### src/rtl/pipeline_hazard_ctrl.sv
// Hazard, stall and forwarding controller for the 5-stage MIPS pipeline.
// Multi-cycle load-use stalls, ID-stage branch forwarding, memory-wait freeze and perf counters.
module pipeline_hazard_ctrl #(
  parameter int unsigned REG_W    = 5,
  parameter int unsigned LOAD_LAT = 1,
  parameter int unsigned CNT_W    = 16
) (
  input  logic             clk,
  input  logic             rst,
  input  logic [REG_W-1:0] ifid_rs,
  input  logic [REG_W-1:0] ifid_rt,
  input  logic             ifid_use_rs,
  input  logic             ifid_use_rt,
  input  logic             is_branch,
  input  logic             branch_taken,
  input  logic [REG_W-1:0] idex_rs,
  input  logic [REG_W-1:0] idex_rt,
  input  logic [REG_W-1:0] idex_rd,
  input  logic             idex_regwrite,
  input  logic             idex_memread,
  input  logic [REG_W-1:0] exmem_rd,
  input  logic             exmem_regwrite,
  input  logic             exmem_memread,
  input  logic [REG_W-1:0] memwb_rd,
  input  logic             memwb_regwrite,
  input  logic             mem_busy,
  input  logic             clr_cnt,
  output logic             pc_write,
  output logic             ifid_load,
  output logic             pipe_hold,
  output logic             ifid_flush,
  output logic             idex_flush,
  output logic [1:0]       forward_a,
  output logic [1:0]       forward_b,
  output logic             fwd_br_a,
  output logic             fwd_br_b,
  output logic [CNT_W-1:0] stall_cnt,
  output logic [CNT_W-1:0] flush_cnt
);

  localparam int unsigned CNT_LAT_W = 4;

  localparam logic [0:0] ST_RUN    = 1'b0;
  localparam logic [0:0] ST_LSTALL = 1'b1;

  logic [0:0]           state_q, state_d;
  logic [CNT_LAT_W-1:0] count_q, count_d;
  logic [CNT_W-1:0]     stall_cnt_q, stall_cnt_d;
  logic [CNT_W-1:0]     flush_cnt_q, flush_cnt_d;

  logic dep_idex_rd;
  logic dep_exmem_rd;
  logic load_use;
  logic br_hazard;

  // Register 0 is hard-wired, so it never creates a dependency.
  function automatic logic reg_match(input logic [REG_W-1:0] a, input logic [REG_W-1:0] b);
    return (a != '0) && (a == b);
  endfunction

  function automatic logic [1:0] alu_fwd(input logic [REG_W-1:0] src);
    if (exmem_regwrite && !exmem_memread && reg_match(exmem_rd, src)) return 2'b10;
    if (memwb_regwrite && reg_match(memwb_rd, src))                   return 2'b01;
    return 2'b00;
  endfunction

  always_comb begin
    dep_idex_rd  = (ifid_use_rs && reg_match(ifid_rs, idex_rd)) ||
                   (ifid_use_rt && reg_match(ifid_rt, idex_rd));
    dep_exmem_rd = (ifid_use_rs && reg_match(ifid_rs, exmem_rd)) ||
                   (ifid_use_rt && reg_match(ifid_rt, exmem_rd));
    load_use     = idex_memread && dep_idex_rd;
    br_hazard    = is_branch && ((idex_regwrite && dep_idex_rd) ||
                                 (exmem_memread && dep_exmem_rd));
  end

  // Next state and control outputs; reset forces the frozen/bubble-free output set.
  always_comb begin
    state_d    = state_q;
    count_d    = count_q;
    pc_write   = 1'b1;
    ifid_load  = 1'b1;
    pipe_hold  = 1'b0;
    ifid_flush = 1'b0;
    idex_flush = 1'b0;
    forward_a  = alu_fwd(idex_rs);
    forward_b  = alu_fwd(idex_rt);
    fwd_br_a   = is_branch && exmem_regwrite && !exmem_memread && reg_match(exmem_rd, ifid_rs);
    fwd_br_b   = is_branch && exmem_regwrite && !exmem_memread && reg_match(exmem_rd, ifid_rt);

    case (state_q)
      ST_RUN: begin
        if (mem_busy) begin
          pc_write  = 1'b0;
          ifid_load = 1'b0;
          pipe_hold = 1'b1;
        end else if (load_use) begin
          pc_write   = 1'b0;
          ifid_load  = 1'b0;
          idex_flush = 1'b1;
          if (LOAD_LAT > 1) begin
            state_d = ST_LSTALL;
            count_d = CNT_LAT_W'(LOAD_LAT - 1);
          end
        end else if (br_hazard) begin
          pc_write   = 1'b0;
          ifid_load  = 1'b0;
          idex_flush = 1'b1;
        end else if (branch_taken) begin
          ifid_flush = 1'b1;
        end
      end
      default: begin
        pc_write  = 1'b0;
        ifid_load = 1'b0;
        if (mem_busy) begin
          pipe_hold = 1'b1;
        end else begin
          idex_flush = 1'b1;
          count_d    = count_q - CNT_LAT_W'(1);
          if (count_q == CNT_LAT_W'(1)) state_d = ST_RUN;
        end
      end
    endcase

    if (!rst) begin
      pc_write   = 1'b0;
      ifid_load  = 1'b0;
      pipe_hold  = 1'b1;
      ifid_flush = 1'b0;
      idex_flush = 1'b0;
      forward_a  = 2'b00;
      forward_b  = 2'b00;
      fwd_br_a   = 1'b0;
      fwd_br_b   = 1'b0;
    end
  end

  // Saturating performance counters; clear beats increment.
  always_comb begin
    stall_cnt_d = stall_cnt_q;
    flush_cnt_d = flush_cnt_q;
    if (clr_cnt) begin
      stall_cnt_d = '0;
      flush_cnt_d = '0;
    end else begin
      if (!pc_write && (stall_cnt_q != '1)) stall_cnt_d = stall_cnt_q + CNT_W'(1);
      if ((ifid_flush || idex_flush) && (flush_cnt_q != '1)) flush_cnt_d = flush_cnt_q + CNT_W'(1);
    end
  end

  always_ff @(posedge clk or negedge rst) begin
    if (!rst) begin
      state_q     <= ST_RUN;
      count_q     <= '0;
      stall_cnt_q <= '0;
      flush_cnt_q <= '0;
    end else begin
      state_q     <= state_d;
      count_q     <= count_d;
      stall_cnt_q <= stall_cnt_d;
      flush_cnt_q <= flush_cnt_d;
    end
  end

  assign stall_cnt = stall_cnt_q;
  assign flush_cnt = flush_cnt_q;

endmodule

### config.mk
export PLATFORM = ihp-sg13g2
export DESIGN_NAME = pipeline_hazard_ctrl
export DESIGN_NICKNAME = d
export VERILOG_FILES = /design/src/rtl/pipeline_hazard_ctrl.sv
export SDC_FILE = /design/constraint.sdc
export NUM_CORES = 1
export LEC_CHECK = 0
export ABC_AREA = 1
export BUFFER_PORTS_ARGS = -buffer_cell sg13g2_buf_4
export CAP_MARGIN = 20
export CORE_ASPECT_RATIO = 1.25
export CORE_MARGIN = 22
export CORE_UTILIZATION = 45
export DETAILED_ROUTE_END_ITERATION = 10
export PLACE_DENSITY = 0.71
export SYNTH_ARGS = -nofsm -noshare
export SYNTH_HDL_FRONTEND = slang
export SYNTH_SLANG_ARGS = --single-unit
### constraint.sdc
create_clock -name clk -period 1.7 [get_ports clk]
set_input_delay 0.255 -clock clk [delete_from_list [all_inputs] [get_ports clk]]
set_output_delay 0.255 -clock clk [all_outputs]
set_load 0.02 [all_outputs]
# Word-level counts from Yosys, hierarchy flattened
# Index checks and enable logic that the tools add are counted.
[classes]
n_reduce_logical = 42
n_bitwise = 1
n_addsub = 3
n_mux = 44
n_eq_ne = 13
[ops]
columns = ["operator", "n"]
rows = [
  ["$mux W16", 4],
  ["$eq A5 B5 Y1", 10],
  ["$add A16 B1 Y16 const B", 2],
  ["$ne A16 B16 Y1 const B", 2],
  ["$mux W1", 30],
  ["$logic_and A1 B1 Y1", 29],
  ["$mux W2", 10],
  ["$reduce_bool A5 Y1", 4],
  ["$eq A4 B1 Y1 const B", 1],
  ["$logic_or A1 B1 Y1", 4],
  ["$reduce_bool A2 Y1", 2],
  ["$sub A4 B1 Y4 const B", 1],
  ["$logic_not A1 Y1", 2],
  ["$reduce_and A2 Y1", 1],
  ["$not A1 Y1", 1],
]
[totals]
regBits = 37
out_inout_bits = 43
word_cells = 107
inputBits = 48

# Longest topological paths before layout
# Gate-level depths: netlist of the first run.
[logic_depth]
depth_word = 16
mapped_depth = 14
mapped_depth_nobuf = 14

# Worst setup path after synthesis of the first run
# OpenSTA, ideal clock, no wires.
[synth_timing]
path_kind = "register to register"
startpoint = "register flush_cnt_q[0] (netlist: flush_cnt[0])"
endpoint = "register flush_cnt_q[11] (netlist: flush_cnt[11])"
synth_period_minus_slack_ps = 1709
n_path_buf = 1
setup_time_ps = 118
stages_incl_launch_ff = 12
required_time_ps = 1582
setup_slack_ps = -9
arrival_ps = 1591
path_cell_list = "dfrbpq_1 -> nand2_2 -> nor3_2 -> nand4_1 -> nor3_2 -> nand4_1 -> nor3_2 -> nand3_1 -> nand2_2 -> buf_8 -> nand3_1 -> nand2_1"
[synth_between]
elab_chain_len = 3
elab_cells_between_ends = 6
cone_classes = "add/sub (1); eq/ne (1); mux (2); reduce/logical (2)"
[synth_lines]
columns = ["element", "line", "source"]
rows = [
  ["from (decl)", "49", "logic [CNT_W-1:0] flush_cnt_q, flush_cnt_d;"],
  ["from (signal assigned)", "162", "flush_cnt_q <= flush_cnt_d;"],
  ["$add A16 B1 Y16 / $ne A16 B16 Y1 (equally long branches)", "148", "if ((ifid_flush || idex_flush) && (flush_cnt_q != '1)) flush_cnt_d = flush_cnt_q + CNT_W'(1);"],
  ["$mux W16 / $logic_and A1 B1 Y1 (equally long branches)", "148", ""],
  ["$mux W16 / $reduce_bool A2 Y1 (equally long branches)", "n/a", ""],
]
# Several ways; a longest one is shown, not always the timed one. The select of a mux whose other input is x is not followed.
# A chain may end at the register's enable or synchronous reset.

# Worst setup path after layout of the first run
[layout_timing]
startpoint = "input ifid_rs[0]"
endpoint = "output ifid_flush"
[layout_between]
elab_chain_len = 12
elab_cells_between_ends = 19
cone_classes = "eq/ne (2); mux (5); reduce/logical (12)"
[layout_lines]
columns = ["element", "line", "source"]
rows = [
  ["from (decl)", "10", "input logic [REG_W-1:0] ifid_rs,"],
  ["$eq A5 B5 Y1 / $reduce_bool A5 Y1 (equally long branches)", "58", "return (a != '0) && (a == b);"],
  ["$logic_and A1 B1 Y1", "58", ""],
  ["$logic_and A1 B1 Y1, on equally long branches", "68, 70", ""],
  ["$logic_or A1 B1 Y1, on equally long branches", "68, 70", ""],
  ["$logic_and A1 B1 Y1, on equally long branches", "73, 74", ""],
  ["$logic_or A1 B1 Y1", "73", "br_hazard = is_branch && ((idex_regwrite && dep_idex_rd) ||"],
  ["$logic_and A1 B1 Y1", "73", ""],
  ["$mux W1", "105", "end else if (br_hazard) begin"],
  ["$mux W1 (*)", "97", "end else if (load_use) begin"],
  ["$mux W1 (*)", "93", "if (mem_busy) begin"],
  ["$mux W1 (*)", "91", "case (state_q)"],
  ["$mux W1 (*)", "126", "if (!rst) begin"],
  ["to (decl)", "31", "output logic ifid_flush,"],
]
# Mark *: on every way between the ends. The rest lies on a longest branch, timed or not.

==> results.md, run 1 <==
- Core Rows: 30
- Remaining max-slew budget at the tightest pin: 90.9%
- Global-route Metal3 utilization: 10.8%
- RSZ-0062 raised after global routing: true
- Delay contributed by the slowest stage of the critical path: 140 ps
- Portion of synthesized cell area occupied by the leading cell type: 36.6%
- Final critical-path share of the clock period: 92.2%
- Number of hold buffers added after cts: 0
- Top cells by instance count after synthesis: 90 x sg13g2_nand2_1, 62 x sg13g2_inv_1, 47 x sg13g2_nor2_1
- Number of tap cells added at floorplan: 0
- Dominant cells by area after synthesis: sg13g2_dfrbpq_1 37%, sg13g2_nand2_1 13%, sg13g2_nor2_1 6.9%, sg13g2_inv_1 6.8%, sg13g2_nand3_1 6.8%
- Starting density of the core: 46.6%
- Amount of wire on Metal3 after detailed routing: 4.85 mm
- Setup-failing EPs final: 0
- Cell Area, Synth: 0.00495 mm2
- Data required, critical path: 1440 ps
- Worst path top cell family by delay: simple AND/OR/NAND/NOR gates
- Pin count of the biggest net entering global routing: 9
- Time the final worst path needs with I/O delays and setup: 1570 ps
- Sum of Metal4 wire segment lengths after detailed routing: 307 um
- Power per Cell Area: 316 mW/mm2
- Status: completed
- Highest net fanout along the worst path: 3
- Via count normalized by instance count: 5.53
- Most repeated cell in the gate-level netlist after synthesis: sg13g2_nand2_1
- Overflow after GRT: 0
- Max-fanout violation count: 0
- Flip-flop and latch count after synthesis: 37
- Buffers on Ports: 90
- Critical-path cell with the highest stage delay: sg13g2_nor3_1
- CTS max path bufs: 2
- Violation count after the first detailed-routing iteration: 181
- Number of unique standard cell types used by synthesis: 26
- Final cell utilization of the core: 63.9%
- Worst path arrival time: 1310 ps
- Wire length of the first global-routing pass: 19.1 mm
- DIE HEIGHT: 161 um
- Die area: 0.0222 mm2
- Critical path capture point type: output port
- Number of global-route vias before repair: 2978
- Max-cap violations: 0
- # diodes: 0
- Clock Latency Late Sink: 230 ps
- Pin slew with the least headroom to its limit: 228 ps
- Antenna Nets Post-Route: 0
- Count of nets after finishing: 597
- Chip Width: 138 um
- Setup TNS after final layout: 0 ps
- Core area: 0.0106 mm2
- Synthesized Nets: 455
- Cell count after synthesis: 407
- Total Power Consumption: 0.00214 W
- Number of slew-limit violations in the final report: 0
- Non-filler instance count after layout: 554
- All-layer global routing usage: 7.58%
- Leakage power summed over all cells: 276 nW
- Classification of the worst setup path: input pin to output port
- Mean area per synthesized cell: 12.2 um2
- Hold Path Class: input pin to asynchronous set/reset pin
- GRT Metal2 Usage: 20.9%
- Warnings from Yosys: 1
- F_max: 0.638 GHz
- Crit path cell chain: buf_4 > inv_1 > nand2_1 > nor4_2 > nor2_1 > nand2_1 > nand2_1 > nand2_1 > nand2_1 > nor3_1 > inv_1 > nor2_1 > buf_4
- Initial antenna violation count: 0
- Area of all placed cells without fillers: 0.00678 mm2
- Total number of clock tree sinks: 37
- Number of remaining DRC errors: 0
- Most numerous cell on the critical path: sg13g2_nand2_1
- Vias after detailed routing: 3062
- Relative area change from synthesis to final layout: 37.0%
- Number of placed instances, taps included: 522
- Fraction of final layout cells sized beyond drive strength 1: 22.4%
- FF/Latch Area: 0.00182 mm2
- CTS buffer count: 9
- Final estimated routing congestion in global placement: 0.522
- Clk pin slew, worst setup/hold paths: 40 ps
- Clock tree from TritonCTS: done
- CTS Root Buffer Type: sg13g2_buf_4
- Dpl hpwl: 10.1 mm
- GR Metal4 Demand/Resource: 0%
- Area occupied by multi-input gates: 0.00274 mm2
- Flip-flop cell with the highest count after synthesis: sg13g2_dfrbpq_1
- Largest area contributor in the netlist: sg13g2_dfrbpq_1
- Total routed wire length on the Metal2 layer: 7.07 mm
- IR drop worst, VDD: 0.00544 V
- Total of fill cells in the finished design: 594
- CP Buf/Inv Count: 4
- Average wire length per cell after detail routing: 22.1 um
- Drt total wl: 12.2 mm
- Router iterations before antenna repair: 4
- GR peak layer: Metal2
- CTS H-Tree Depth: 3
- I/O pin cnt: 91
- Number of hold violations in the final report: 0
- Kind of launch point of the worst setup path: input pin
- Fraction of the yosys area taken by sequential cells: 36.6%
- Worst clock skew: 5.52 ps
- Placed cell areas: 0.00642 mm2
[worst paths after layout]
path / startpoint / end / slack [ps] / cells after the start
setup / recovery: ifid_rs[0] / ifid_flush / 130 / 13
hold / removal: rst / stall_cnt[5] / 230 / 1
setup reg to reg: flush_cnt[1] / flush_cnt[8] / 140 / 11
hold reg to reg: count_q[3] / count_q[3] / 290 / 1
max in group asynchronous: rst / flush_cnt[15] / 780 / 4
min in group clk: mem_busy / count_q[0] / 240 / 3
[state kept, by name, indices dropped and copies added, names as in the netlist]
signal,flops
flush_cnt,16
stall_cnt,16
count_q,4
state_q,1
[layout make-up]
| class | instances | share of cell area, % |
|---|---|---|
| multi-input cells | 298 | 40.4 |
| clock inverters | 3 | 0.241 |
| repair buffers | 140 | 25.0 |
| inverters | 63 | 5.09 |
| clock buffers | 13 | 2.36 |
| flip-flops and latches | 37 | 26.9 |
[per-layer routing]
metal | vias up | share of wire (%)
Metal1 | 1635 | -
Metal4 | 0 | 2.5
Metal2 | 1366 | 58
Metal3 | 61 | 40
Metal5 | - | 0
[placed cells by master (no fill, tap or decap), drive strengths merged]
cell type / count
a21o: 1
a21oi: 12
a221oi: 4
a22oi: 6
and2: 4
and3: 1
buf: 153
dfrbpq: 37
inv: 66
nand2: 94
nand2b: 3
nand3: 37
nand3b: 1
nand4: 11
nor2: 47
nor2b: 3
nor3: 39
nor4: 3
o21ai: 6
xnor2: 15
xor2: 11
[power by group]
part	switching, W	internal, W
clock network	0.000213	0.000226
logic	0.000211	0.000185
registers	0.0000283	0.00128
total	0.000453	0.00169
[kinds of logic after synthesis]
logic type | count (synthesis) | share of synthesized area (%)
AOI/OAI and AO/OA | 29 | 6.04
xor gates and xnor gates | 26 | 7.62
buffers and inverters | 72 | 8.65
DFF | 37 | 36.6
and+or+nand+nor | 243 | 41.1
[through the flow]
step,worst slack [ps],hold WS (ps)
6_report,133,231
5_1_grt,-18.2,216
3_5_place_dp,19.9,277
4_1_cts,86.2,225
3_3_place_gp,12.6,274
2_1_floorplan,1.26,257
[timing repair]
item | CTS | global route
setup buffers | 0 | 16
resized for setup | 0 | 13
setup endpoints to repair | 0 | 29
Power figures use the tool's default switching activity.
==> run 2: changes to the inputs <==
Settings changed: PLACE_DENSITY 0.71 to 0.69.
Clock period 1.7 ns to 1.9 ns, I/O delays scaled along.
==> results.md, run 2 (synthesis gave the netlist of run 1 again) <==
- Status: completed (unchanged)
- Placed cell areas: 0.00638 mm2 (was 0.00642 mm2)
- Average wire length per cell after detail routing: 22.4 um (was 22.1 um)
- DIE HEIGHT: 161 um (unchanged)
- Overflow after GRT: 0 (unchanged)
- Leakage power summed over all cells: 283 nW (was 276 nW)
- Remaining max-slew budget at the tightest pin: 90.5% (was 90.9%)
- IR drop worst, VDD: 0.00493 V (was 0.00544 V)
- Number of slew-limit violations in the final report: 0 (unchanged)
- # diodes: 0 (unchanged)
- Final estimated routing congestion in global placement: 0.507 (was 0.522)
- Wire length of the first global-routing pass: 19.3 mm (was 19.1 mm)
- Violation count after the first detailed-routing iteration: 186 (was 181)
- Non-filler instance count after layout: 536 (was 554)
- Number of placed instances, taps included: 515 (was 522)
- Pin slew with the least headroom to its limit: 239 ps (was 228 ps)
- Max-cap violations: 0 (unchanged)
- Fraction of final layout cells sized beyond drive strength 1: 21.3% (was 22.4%)
- Starting density of the core: 46.6% (unchanged)
- Setup-failing EPs final: 0 (unchanged)
- Power per Cell Area: 283 mW/mm2 (was 316 mW/mm2)
- Max-fanout violation count: 0 (unchanged)
- Number of hold buffers added after cts: 0 (unchanged)
- Total number of clock tree sinks: 37 (unchanged)
- Vias after detailed routing: 2972 (was 3062)
- Drt total wl: 12.0 mm (was 12.2 mm)
- Worst path arrival time: 1420 ps (was 1310 ps)
- Pin count of the biggest net entering global routing: 9 (unchanged)
- Die area: 0.0222 mm2 (unchanged)
- Clock Latency Late Sink: 220 ps (was 230 ps)
- Critical path capture point type: output port (unchanged)
- Kind of launch point of the worst setup path: input pin (unchanged)
- CTS max path bufs: 2 (unchanged)
- Dpl hpwl: 10.0 mm (was 10.1 mm)
- Number of tap cells added at floorplan: 0 (unchanged)
- Final critical-path share of the clock period: 90.0%
- Classification of the worst setup path: input pin to output port (unchanged)
- Core Rows: 30 (unchanged)
- Relative area change from synthesis to final layout: 33.4% (was 37.0%)
- CTS buffer count: 9 (unchanged)
- All-layer global routing usage: 7.64% (was 7.58%)
- Initial antenna violation count: 0 (unchanged)
- Number of remaining DRC errors: 0 (unchanged)
- Clk pin slew, worst setup/hold paths: 40 ps (about the same)
- Router iterations before antenna repair: 4 (unchanged)
- Via count normalized by instance count: 5.54 (was 5.53)
- Worst-case hold slack: 263 ps (was 231 ps)
- Hold Path Class: input pin to flip-flop (was input pin to asynchronous set/reset pin)
- Worst Reg2Reg Path Length in Cells: 16 (was 11)
- Final cell utilization of the core: 62.2% (was 63.9%)
- Data required, critical path: 1620 ps (was 1440 ps)
- Worst clock skew: 7.57 ps (was 5.52 ps)
- CTS Root Buffer Type: sg13g2_buf_4 (unchanged)
- Core area: 0.0106 mm2 (unchanged)
- Chip Width: 138 um (unchanged)
- Area of all placed cells without fillers: 0.00660 mm2 (was 0.00678 mm2)
- CTS H-Tree Depth: 3 (unchanged)
- Number of hold violations in the final report: 0 (unchanged)
- Number of global-route vias before repair: 2972 (was 2978)
- Time the final worst path needs with I/O delays and setup: 1710 ps
- Buffers on Ports: 90 (unchanged)
- Antenna Nets Post-Route: 0 (unchanged)
- I/O pin cnt: 91 (unchanged)
- Clock tree from TritonCTS: done (unchanged)
- Count of nets after finishing: 583 (was 597)
- Cell depth of the worst min-delay path: 3
- F_max: 0.585 GHz
- Most frequent cells in the layout: 100 x sg13g2_buf_4, 89 x sg13g2_nand2_1, 63 x sg13g2_inv_1, 47 x sg13g2_nor2_1 (was 99 x sg13g2_buf_4, 89 x sg13g2_nand2_1, 65 x sg13g2_inv_1, 49 x sg13g2_buf_1, 47 x sg13g2_nor2_1)
- Most common library cell in the layout ignoring fill and taps: sg13g2_buf_4 (unchanged)
- Highest net fanout along the worst path: 6 (was 3)
-- run 2: changes by cell type in the layout (fill, tap and decap cells not counted), sizes merged --
cell and change:
buf -18
-- run 2: metal layers --
layer	share of wire (%)	track usage (%)	wire length, um
Metal5	0	0	0
Metal2	57	21.2	6880
Metal4	3.0	0	363
Metal3	40	10.8	4750
-- run 2: layout make-up --
class	instances	area, um2
clock buffers	9	131
multi-input cells	298	2720
flip-flops and latches	37	1810
clock inverters	3	16.3
inverters	63	348
repair buffers	126	1570
fillers	610	4010
-- run 2: path summary, 6_finish.rpt --
| path | endpoint | slack (ps) | start |
|---|---|---|---|
| worst max-delay path | ifid_flush | 190 | ifid_rs[0] |
| worst min-delay path | count_q[0] | 260 | mem_busy |
| worst max register to register | stall_cnt[8] | 200 | stall_cnt[0] |
| worst min register to register | count_q[3] | 280 | count_q[3] |
| max in group asynchronous | flush_cnt[9] | 1060 | rst |
| min in group asynchronous | stall_cnt[0] | 270 | rst |
-- run 2: what timing repair did --
action	4_1_cts	5_1_grt
gates resized for setup	0	4
endpoints found under the setup margin	0	14
setup buffers	0	9
-- run 2: worst max-delay path, stage by stage --
cell and delay, ps:
sg13g2_buf_4 70, sg13g2_inv_1 40, sg13g2_nand2_1 50, sg13g2_nor4_1 180, sg13g2_nor2_1 80, sg13g2_nand2_1 40, sg13g2_nand2_1 80, sg13g2_nand2_1 50
sg13g2_nand2_1 70, sg13g2_nor3_1 170, sg13g2_inv_2 110, sg13g2_nor2_1 80, sg13g2_buf_4 120
-- run 2: stage by stage --
step	setup TNS, ps	power [W]	setup slack, ps
floorplan	0	0.00136	141
global route	-5.94	0.00195	-4.21
global placement	0	0.00151	202
detailed placement	0	0.00152	179
finish	0	0.00187	190
CTS	0	0.00188	154
-- run 2: power breakdown --
group	switching (W)	internal, W
Combinational	0.000185	0.000155
Sequential	0.0000259	0.00114
Clock	0.000182	0.000178
Total	0.000393	0.00147
